**src/rtl/fetch_stage.sv**
```systemverilog
// Instruction fetch stage: PC register, BOOT/FETCH/HOLD control, and the IF/ID pipeline register.
// Optional bubble counter port perf_bubble_cnt is enabled by defining FETCH_PERF_CNT_EN.
module fetch_stage #(
    parameter logic [31:0] RESET_PC = 32'h0000_0000
) (
    input  logic        clk,
    input  logic        rst,
`ifdef FETCH_PERF_CNT_EN
    output logic [31:0] perf_bubble_cnt,
`endif
    output logic        imem_req,
    output logic [31:0] imem_addr,
    input  logic        imem_ready,
    input  logic [31:0] imem_rdata,
    input  logic        stall,
    input  logic        redirect,
    input  logic [31:0] redirect_pc,
    output logic        ifid_valid,
    output logic [31:0] ifid_instr,
    output logic [31:0] ifid_pc4,
    output logic [15:0] ifid_imm
);

    typedef enum logic [1:0] {
        BOOT  = 2'd0,
        FETCH = 2'd1,
        HOLD  = 2'd2
    } state_t;

    localparam logic [31:0] ALIGN_MASK = 32'hFFFF_FFFC;
    localparam logic [31:0] RESET_PC_ALIGNED = RESET_PC & ALIGN_MASK;

    state_t      state;
    state_t      state_next;
    logic [31:0] pc;
    logic [31:0] pc_next;
    logic        valid_next;
    logic [31:0] instr_next;
    logic [31:0] pc4_next;
    logic        bubble;

    // Redirect beats stall, which beats a returning instruction; BOOT ignores both.
    always_comb begin
        state_next = state;
        pc_next    = pc;
        valid_next = ifid_valid;
        instr_next = ifid_instr;
        pc4_next   = ifid_pc4;
        bubble     = 1'b0;

        case (state)
            BOOT: begin
                state_next = FETCH;
            end
            FETCH, HOLD: begin
                if (redirect) begin
                    pc_next    = redirect_pc & ALIGN_MASK;
                    valid_next = 1'b0;
                    instr_next = 32'h0;
                    state_next = FETCH;
                end else if (stall) begin
                    state_next = HOLD;
                end else if (state == HOLD) begin
                    // No request was issued while holding, so nothing can be captured here.
                    state_next = FETCH;
                end else if (imem_ready) begin
                    instr_next = imem_rdata;
                    pc4_next   = pc + 32'd4;
                    valid_next = 1'b1;
                    pc_next    = pc + 32'd4;
                end else begin
                    valid_next = 1'b0;
                    instr_next = 32'h0;
                    bubble     = 1'b1;
                end
            end
            default: begin
                state_next = BOOT;
            end
        endcase
    end

    always_ff @(posedge clk or posedge rst) begin
        if (rst) begin
            state      <= BOOT;
            pc         <= RESET_PC_ALIGNED;
            ifid_valid <= 1'b0;
            ifid_instr <= 32'h0;
            ifid_pc4   <= 32'h0;
        end else begin
            state      <= state_next;
            pc         <= pc_next;
            ifid_valid <= valid_next;
            ifid_instr <= instr_next;
            ifid_pc4   <= pc4_next;
        end
    end

`ifdef FETCH_PERF_CNT_EN
    // Saturating count of memory-not-ready bubbles.
    always_ff @(posedge clk or posedge rst) begin
        if (rst) begin
            perf_bubble_cnt <= 32'h0;
        end else if (bubble && (perf_bubble_cnt != 32'hFFFF_FFFF)) begin
            perf_bubble_cnt <= perf_bubble_cnt + 32'd1;
        end
    end
`else
    logic unused_bubble;
    assign unused_bubble = bubble;
`endif

    assign imem_req  = (state == FETCH) && !stall && !redirect;
    assign imem_addr = pc & ALIGN_MASK;
    assign ifid_imm  = ifid_instr[15:0];

endmodule

```
**config.mk**
```make
export PLATFORM = ihp-sg13g2
export DESIGN_NAME = fetch_stage
export DESIGN_NICKNAME = d
export VERILOG_FILES = /design/src/rtl/fetch_stage.sv
export SDC_FILE = /design/constraint.sdc
export NUM_CORES = 1
export LEC_CHECK = 0
export BUFFER_PORTS_ARGS = -buffer_cell sg13g2_buf_2
export CORE_MARGIN = 20
export CORE_UTILIZATION = 35
export DETAILED_ROUTE_END_ITERATION = 10
export PLACE_DENSITY = 0.58
export SLEW_MARGIN = 15
export SYNTH_ARGS = -nofsm -noshare
export SYNTH_HDL_FRONTEND = slang
export SYNTH_SLANG_ARGS = --single-unit
```
**constraint.sdc**
```tcl
create_clock -name clk -period 2.7 [get_ports clk]
set_clock_uncertainty 0.05 [all_clocks]
set_input_delay 0.54 -clock clk [delete_from_list [all_inputs] [get_ports clk]]
set_output_delay 0.54 -clock clk [all_outputs]
set_load 0.03 [all_outputs]
```
Yosys cells after proc, flatten, opt, wreduce, memory -nomap -nowiden. Cells that the tools add are included.

Output and inout port bits: 114. Logic and storage cells: 40. ROM bits: 0. RAM bits: 0. Register bits after elaboration: 99. Memories: 0. Latch bits: 0. Input bits: 69.

$add $sub $neg: 1. Reduce and logical (&&, ||, !) cells: 10. Shifts and indexed selects: 0. Bitwise logic cells: 3. Divide/modulo/power cells: 0. Mux-type cells: 16. $lt $le $gt $ge: 0. Multipliers: 0. Equal/unequal tests: 5.

Operator list (number): 2-to-1 mux 32 bit (8); adder 32 x 3 -> 32 bit (second input constant) (1); 2-to-1 mux 2 bit (3); AND reduction 5 bit (1); 2-to-1 mux 1 bit (4); inequality test 4 bit (second input constant) (1); case mux 2 bit (2 select lines) (1); AND reduction 4 bit (1); NOT 1 bit (3); AND reduction 3 bit (1); equality test 2 x 1 -> 1 bit (second input constant) (1); equality test 2 bit (second input constant) (1); logical AND 1 bit (2); zero test 1 bit (2); zero test 2 bit (1); inequality test 2 x 1 -> 1 bit (second input constant) (1); inequality test 2 bit (second input constant) (1); nonzero test 2 bit (1); OR reduction 2 bit (1).

Depth between registers and ports, before layout. Gate-level depths: netlist of run 1.

Word-level depth: 5. Depth in mapped cells: 8. Mapped depth without buffers: 5.

Least setup slack after synthesis of run 1. No wires, ideal clock.

Path type: in2out. From: in redirect. To: out imem_req. Cell stages on the path: 4. Path slack: 0.856 ns. Arrival time: 1.254 ns. Path through: buf_1 -> buf_1 -> buf_1 -> nor3_1.

Cells in the longest elaborated chain, start to end: 2.

Ends and longest elaborated chain: from (decl) (line 16) `input logic redirect,`; zero test 1 bit (line 113) `assign imem_req = (state == FETCH) && !stall && !redirect;`; logical AND 1 bit (line 113); to (decl) (line 11) `output logic imem_req,`.

No other way between the ends.

Worst setup path in the final report of run 1.
From: reg pc[3]. To: reg pc[30].

Cells in the longest elaborated chain, start to end: 5.

Ends and longest elaborated chain: from (decl) (line 35) `logic [31:0] pc;`; from (signal assigned) (line 92) `pc <= pc_next;`; adder 32 x 3 -> 32 bit (line 70) `pc_next = pc + 32'd4;`; 2-to-1 mux 32 bit (line 66) `end else if (imem_ready) begin`; 2-to-1 mux 32 bit (line 63) `end else if (state == HOLD) begin`; 2-to-1 mux 32 bit (line 61) `end else if (stall) begin`; 2-to-1 mux 32 bit (line 56) `if (redirect) begin`.

No other way between the ends. The select of a mux whose other input is x is not followed. A chain may end at the register's enable or synchronous reset.

==> impl_metrics.ini, run 1 <==
[power]
p_per_area_mw_per_mm2 = 455
leakage_nw = 905
worst_ir_drop_vdd_mv = 4.25

[worst_hold_path]
min-delay-start = ifid_pc4[22]
min_path_type = reg -> reg

[yosys]
synth_seq_cells = 95
ys_types = 31
yosysWarnings = 1
syn_area_per_cell_um2 = 16.4
yosys.area.top_type_share_pct = 52.3
syn-cell-area_mm2 = 0.00890
synth_area_leaders = dfrbpq_1 52%, o21ai_1 5.5%, a22oi_1 5.4%, nand2_1 5.1%, buf_1 4.7%
yosysMostFrequentCell = dfrbpq_1
yosysTopAreaCell = dfrbpq_1
synthesis.instances = 544
synth_common_cells = 95 x dfrbpq_1, 62 x nand2_1, 58 x buf_1
synth_ff_type = dfrbpq_1
seq_area_frac_synth_pct = 52.3

[die]
die_h_um = 199
start_util_pct = 36.1
die_area_mm2 = 0.0398
core_mm2 = 0.0246
pin_count = 183
rows = 41
well_tap_count = 0
die-width_um = 199

[timing]
finalCriticalPeriod_ps = 1820
rsz0062_at_grt = false
hold_violations = 0
drv_fanout = 1
fin_ws_ps = 880
fmax_ghz = 0.549
tns_ps = 0
worst_slew_pin_slew_ps = 377
slew_headroom_pct = 85.0
drv_slew = 0
period_share_pct = 67.4
setup_viol = 0
timing.hold.ws_ps = 229

[detailed_routing]
postRouteAntennaNets = 0
drc_errors = 0
via_count = 4404
wl_per_cell_um = 29.3
drt_iter0_drc = 252
metal4_length_um = 303
wl_metal3_mm = 10.5
vias_per_cell = 6.00
finalWirelength_mm = 21.5
drt-metal2-wl_mm = 10.7
drt_first_pass_iters = 4

[critical_path]
timing.critical_path.from = pc[3]
worst_ep_arrival_time_ps = 1940
end_kind = flop
rr_startpoint = pc[3]
crit_required_ps = 2820
crit_type = reg -> reg
crit_fanout = 8
cp-start-kind = flop

[global_routing]
metal4_usage_pct = 0.146
grt_pass1_wl_mm = 32.2
grt.busiest_layer = Metal2
use_metal2_pct = 16.6
gr-usage-metal3_pct = 12.6
first_global_vias = 4551
grt_antenna_before_repair = 0
grt_remaining_overflow = 0
gr-usage-all-layers_pct = 7.23
grt_max_degree = 17

[layout]
design_area_mm2 = 0.0111
nets = 804
fillCellCount = 1515
drive_above_1_share_pct = 27.9
antenna_cells = 0
synthToLayoutAreaGrowth_pct = 25.1

[placement]
io_buffers = 176
pre_cts_slack_ps = 745
dpl.hpwl_mm = 17.5
place.gp.congestion = 0.606
place_area_mm2 = 0.0104

[cts]
clk_latency_ps = 300
cts-root-buf = buf_8
clk_pin_slew_ps = 30
cts_buffer_depth = 2
cts_resized = 0
hold_buffers = 0
clock_sinks = 95
cts_setup_buffers = 0
cts_inserted_buffers = 17
tritoncts = built
htree_levels = 4

[flow_run]
max-cap-violations = 0

[status]
violations = fanout limit
status = complete, but fails checks
## metal layers
layer   share of wire, %  vias to the layer above
Metal1                 -                     2300
Metal5                 0                        -
Metal3                49                       68
Metal2                50                     2036
Metal4               1.4                        0
## worst max-delay path, cell delays in order (launching register included)
cell and delay (ps):
dfrbpq_1 280, nand4_1 390, or4_1 330, buf_1 210, nor4_2 240, nand3b_1 130, nand4_1 80
## where the power goes
part | total, W | switching (W) | internal [W]
sequential | 0.00257 | 0.000212 | 0.00236
combinational | 0.00118 | 0.000762 | 0.000421
clock | 0.00131 | 0.000422 | 0.000888
total | 0.00507 | 0.00140 | 0.00367
## cells by family (layout without fill, tap and decap cells)
group | count (synthesis) | in the layout | synth area share, %
AOI/OAI and AO/OA | 114 | 114 | 12.8
DFF | 95 | 95 | 52.3
xor gates and xnor gates | 27 | 27 | 4.41
buffers and inverters | 116 | 303 | 9.55
muxes | 2 | 2 | 0.408
and+or+nand+nor | 189 | 189 | 20.5
other | 1 | 4 | 0.0816
## flip-flops by register name (all words and copies together) (netlist names)
register / flops
ifid_instr: 32
ifid_pc4: 30
ifid_valid: 1
pc: 30
state: 2
## final timing paths
check                            endpoint  slack [ps]  cells past startpoint
hold / removal               ifid_pc4[22]         230                      2
max in group asynchronous  ifid_instr[10]        1430                      4
setup / recovery                   pc[30]         880                      6
min in group asynchronous  ifid_instr[29]         600                      2
hold reg to reg              ifid_pc4[22]         230                      2
setup reg to reg                   pc[30]         880                      6
## placed cells by master, fill, tap and decap left out, drive strengths merged
master  Yosys  final
nor2b       3      3
and3        1      1
or3         4      4
xnor2      23     23
a21oi      10     10
a221oi      1      1
inv        49     50
a21o        5      5
nand4      15     15
xor2        4      4
buf        67    253
nand2      62     62
nor2       17     17
tielo       1      4
dfrbpq     95     95
nand2b      8      8
nor4        9      9
and2        4      4
and4        3      3
nand3      30     30
nand3b     17     17
or4         3      3
nor3       13     13
a22oi      44     44
o21ai      54     54
mux2        2      2
## cell type report
type	instances	area, µm²	area share (%)
clock inverter	1	5.44	0.0489
clock buffer	17	749	6.73
inverter	49	267	2.40
timing repair buffer	236	2040	18.3
tie	4	29.0	0.261
multi-input combinational	332	3390	30.4
sequential	95	4650	41.8
## stage by stage
step / util [%] / total power, W / cells
floorplan: - / 0.00336 / 547
global placement: 42.1 / 0.00376 / 716
detailed placement: 42.1 / 0.00379 / 716
CTS: 45.2 / 0.00511 / 734
global route: 45.2 / 0.00528 / 734
finish: 45.2 / 0.00507 / 734
(Power assumes the default switching activity.)
==> run 2: changes to the inputs <==
clock period = 1.68 ns   (was 2.7 ns; I/O delays follow)
==> run 2 against run 1 <==
The run still ends with fanout limit unresolved. Global-route usage hardly changed. Total power is 61% higher. Cell area is 1.8% higher. Critical path type unchanged. Setup slack worse by 750 ps. First-iteration DRC count stayed put. Sequential cell count stayed put. Largest cell class unchanged. Highest routed layer unchanged. Core utilization is 0.82 points higher. Critical endpoint is now pc[27].
==> impl_metrics.ini, run 2 (synthesis results as in run 1) <==
[status]
status = complete, but fails checks
violations = fanout limit

[power]
comb_power_share_pct = 24.3
worst_ir_drop_vdd_mv = 17.0
net-switching-power_w = 0.00223
power_w = 0.00816
power_frac_seq_pct = 50.1
p_per_area_mw_per_mm2 = 720
p_clk_share_pct = 25.6
p_sw_share_pct = 27.3
leakage_nw = 897
p_int_w = 0.00593

[global_routing]
metal4_usage_pct = 0
grt.busiest_layer = Metal2
grt_max_degree = 17
grt_pass1_wl_mm = 32.1
first_global_vias = 4666
grt_remaining_overflow = 0
gr-usage-metal3_pct = 12.5
grt_antenna_before_repair = 0
gr-usage-all-layers_pct = 7.25
use_metal2_pct = 16.9

[critical_path]
crit_fanout = 8
critPathBufInv = 1
end_kind = flop
crit_top_cell = nand4_1
cpPeakStageDelay_ps = 380
crit_required_ps = 1800
cp_cell_sequence = nand4_1 -> or4_1 -> buf_1 -> nor4_2 -> nand3b_1 -> nand4_1
cp_slowest_cell = or4_1
worst_ep_arrival_time_ps = 1670
cp-start-kind = flop
crit_family = simple AND/OR/NAND/NOR gates
crit_type = reg -> reg

[layout]
largest_reg_flops = 32
nets = 826
drive_above_1_share_pct = 28.3
synthToLayoutAreaGrowth_pct = 27.3
final_cell_mix = 183 x buf_2, 95 x dfrbpq_1, 72 x buf_1, 62 x nand2_1, 54 x o21ai_1
largest_registers = ifid_instr: 32 flops, ifid_pc4: 30 flops, pc: 30 flops
largest_register = ifid_instr
layout_commonest_cell = buf_2
antenna_cells = 0

[timing]
slew_headroom_pct = 87.0
drv_fanout = 1
finalCriticalPeriod_ps = 1550
tns_ps = 0
fmax_ghz = 0.646
setup_viol = 0
timing.hold.ws_ps = 172
period_share_pct = 92.1
drv_slew = 0
hold_violations = 0
worst_slew_pin_slew_ps = 327
rsz0062_at_grt = false

[die]
die_area_mm2 = 0.0398
start_util_pct = 36.1
die-width_um = 199
rows = 41
core_mm2 = 0.0246
pin_count = 183
die_h_um = 199
well_tap_count = 0

[placement]
dpl.hpwl_mm = 17.8
io_buffers = 176
place.gp.congestion = 0.609

[worst_hold_path]
min_path_type = in -> reg

[cts]
cts-root-buf = buf_8
cts_setup_buffers = 0
clock_sinks = 95
clk_pin_slew_ps = 30
clk_latency_ps = 300
tritoncts = built
cts_resized = 0
hold_buffers = 0
cts_inserted_buffers = 17
cts_buffer_depth = 2
htree_levels = 4

[detailed_routing]
vias_per_cell = 5.83
metal4_length_um = 462
wl_metal3_mm = 10.5
finalWirelength_mm = 21.6
drt-metal2-wl_mm = 10.6
via_count = 4411
drc_errors = 0
wl_per_cell_um = 28.6
drt_iter0_drc = 252
postRouteAntennaNets = 0
drt_first_pass_iters = 4

[flow_run]
max-cap-violations = 0
-- run 2: cell types whose count changed in the layout (fill, tap and decap cells not counted) --
cell	before	now
buf_1	58	72
buf_2	178	183
inv_2	0	1
buf_8	1	2
inv_1	50	49
buf_4	0	2
-- run 2: per-layer routing --
metal | share of wire, % | vias to the layer above
Metal4 | 2.1 | 0
Metal2 | 49 | 1988
Metal1 | - | 2339
Metal5 | 0 | -
Metal3 | 49 | 84
-- run 2: tightest hold or removal path, stage by stage --
cell and delay, ps:
buf_2 60, a22oi_1 70, inv_1 30
-- run 2: metrics by stage --
step           setup WS [ps]  util (%)  instance area (µm²)  instances
3_5_place_dp             113      42.9                10600        738
5_1_grt                 14.9      46.0                11300        756
2_1_floorplan            181         -                 8920        547
4_1_cts                  124      46.0                11300        756
3_3_place_gp             163      42.9                10600        738
6_report                 132      46.0                11300        756
-- run 2: area by class of cell --
| cell class | count | area [µm²] |
|---|---|---|
| clock buffers | 17 | 749 |
| repair buffers | 258 | 2240 |
| clock inverters | 1 | 5.44 |
| flip-flops and latches | 95 | 4650 |
| inverters | 49 | 269 |
| tie cells | 4 | 29.0 |
| multi-input cells | 332 | 3390 |
| fillers | 1496 | 13300 |
-- run 2: worst paths after layout --
| kind | end | cells past startpoint | slack, ps | start |
|---|---|---|---|---|
| max | pc[27] | 6 | 130 | pc[15] |
| min | ifid_instr[12] | 3 | 170 | imem_rdata[12] |
| max reg2reg | pc[27] | 6 | 130 | pc[15] |
| min reg2reg | ifid_pc4[31] | 2 | 230 | ifid_pc4[31] |
| max in group asynchronous | pc[23] | 4 | 860 | rst |
| min in group asynchronous | ifid_instr[23] | 3 | 340 | rst |
-- run 2: power by group through the flow --
stage	clock network [W]	logic [W]	registers, W
finish	0.00209	0.00199	0.00409
global route	0.00221	0.00216	0.00415
CTS	0.00212	0.00202	0.00410
detailed placement	0	0.00201	0.00412
global placement	0	0.00200	0.00410
floorplan	0	0.000836	0.00455
==> run 3: changes to the inputs <==
PLACE_DENSITY = unset   (was 0.58)
==> run 3 against run 2 <==
The flow still finishes with violations (fanout limit). Sequential cell count stayed put. Sequential share of layout area is 0.16 points lower. Combinational power is 2% higher. Worst hold slack better by 4.6 ps. Critical endpoint is now pc[15]. Clock-buffer cell count stayed put. Fmax is 0.75% lower. Core utilization is 0.18 points higher. Critical path type unchanged. Final cell count is 0.66% higher. Critical path depth is 1 higher.
==> impl_metrics.ini, run 3 (synthesis results as in run 1) <==
[layout]
final_cell_mix = 184 x buf_2, 95 x dfrbpq_1, 75 x buf_1, 62 x nand2_1, 54 x o21ai_1
layout_commonest_cell = buf_2
nets = 831
largest_registers = ifid_instr: 32 flops, ifid_pc4: 30 flops, pc: 30 flops
largest_reg_flops = 32
synthToLayoutAreaGrowth_pct = 27.8
largest_register = ifid_instr
seq_area_mm2 = 0.00465
fillCellCount = 1475
antenna_cells = 0
drive_above_1_share_pct = 28.4
multi_input_area_mm2 = 0.00339

[die]
die-width_um = 199
start_util_pct = 36.1
well_tap_count = 0
core_mm2 = 0.0246
rows = 41
pin_count = 183
die_h_um = 199
die_area_mm2 = 0.0398

[global_routing]
gr-usage-all-layers_pct = 7.49
first_global_vias = 4733
grt_pass1_wl_mm = 33.4
grt_max_degree = 17
grt_antenna_before_repair = 0
grt_remaining_overflow = 0

[critical_path]
cp-start-kind = flop
cp_cell_sequence = buf_1 -> and4_1 -> buf_1 -> nand4_1 -> or3_1 -> or3_1 -> nand4_1
crit_type = reg -> reg
crit_fanout = 6
cp_slowest_cell = nand4_1
crit_required_ps = 1810
worst_ep_arrival_time_ps = 1690
end_kind = flop
cpPeakStageDelay_ps = 260

[detailed_routing]
finalWirelength_mm = 22.0
via_count = 4544
wl_per_cell_um = 29.0
drc_errors = 0
postRouteAntennaNets = 0
drt_iter0_drc = 219
vias_per_cell = 5.97
drt_first_pass_iters = 4

[power]
p_per_area_mw_per_mm2 = 720
power_w = 0.00819
leakage_nw = 899
worst_ir_drop_vdd_mv = 27.6

[cts]
clk_latency_ps = 300
cts_setup_buffers = 0
tritoncts = built
cts_resized = 0
clock_sinks = 95
cts_buffer_depth = 2
htree_levels = 4
cts_inserted_buffers = 17
hold_buffers = 0
clk_pin_slew_ps = 30
cts-root-buf = buf_8

[status]
violations = fanout limit
status = complete, but fails checks

[timing]
timing.hold.ws_ps = 177
rsz0062_at_grt = false
fin_ws_ps = 120
drv_slew = 0
fmax_ghz = 0.641
finalCriticalPeriod_ps = 1560
period_share_pct = 92.8
tns_ps = 0
setup_viol = 0
worst_slew_pin_slew_ps = 328
drv_fanout = 1
hold_violations = 0
slew_headroom_pct = 86.9

[worst_hold_path]
min_path_type = in -> reg

[placement]
place.gp.congestion = 0.618
pre_cts_slack_ps = 148
dpl.hpwl_mm = 18.0
io_buffers = 176

[flow_run]
max-cap-violations = 0
[run 3: where the power goes]
part / internal [W] / switching (W) / total, W
Sequential: 0.00379 / 0.000273 / 0.00406
Combinational: 0.000723 / 0.00131 / 0.00203
Clock: 0.00143 / 0.000672 / 0.00210
Total: 0.00594 / 0.00225 / 0.00819
[run 3: final timing paths]
path                               start  slack, ps       endpoint  cells past startpoint
setup / recovery                   pc[4]        120         pc[15]                      7
hold / removal             imem_rdata[8]        180  ifid_instr[8]                      3
setup reg to reg                   pc[4]        120         pc[15]                      7
hold reg to reg             ifid_pc4[28]        230   ifid_pc4[28]                      2
max in group asynchronous            rst        830    ifid_pc4[9]                      4
min in group asynchronous            rst        250         pc[27]                      2
[run 3: worst max-delay path: cells and delay by family (launching register included)]
kind / cells / cell delay [ps]
buffers and inverters: 2 / 270
DFF: 1 / 180
and+or+nand+nor: 5 / 940
[run 3: metal layers]
layer   routed length, µm  up-vias  global-route usage (%)
Metal4                409        0                  0.0675
Metal2              11000     2113                    17.8
Metal3              10600       82                    12.7
Metal1                  -     2349                       -
Metal5                  0        -                       0
[run 3: cell type report]
type | instances | share of cell area (%)
clock buffer | 17 | 6.59
clock inverter | 1 | 0.0479
inverter | 49 | 2.36
multi-input combinational | 332 | 29.8
sequential | 95 | 40.9
tie | 4 | 0.255
timing repair buffer | 263 | 20.1
[run 3: metrics by stage]
step | util [%] | cell area (µm²) | std cells
after CTS | 46.2 | 11400 | 761
final | 46.2 | 11400 | 761
after floorplan | - | 8920 | 547
after global placement | 43.1 | 10600 | 743
after global routing | 46.2 | 11400 | 761
after detailed placement | 43.1 | 10600 | 743
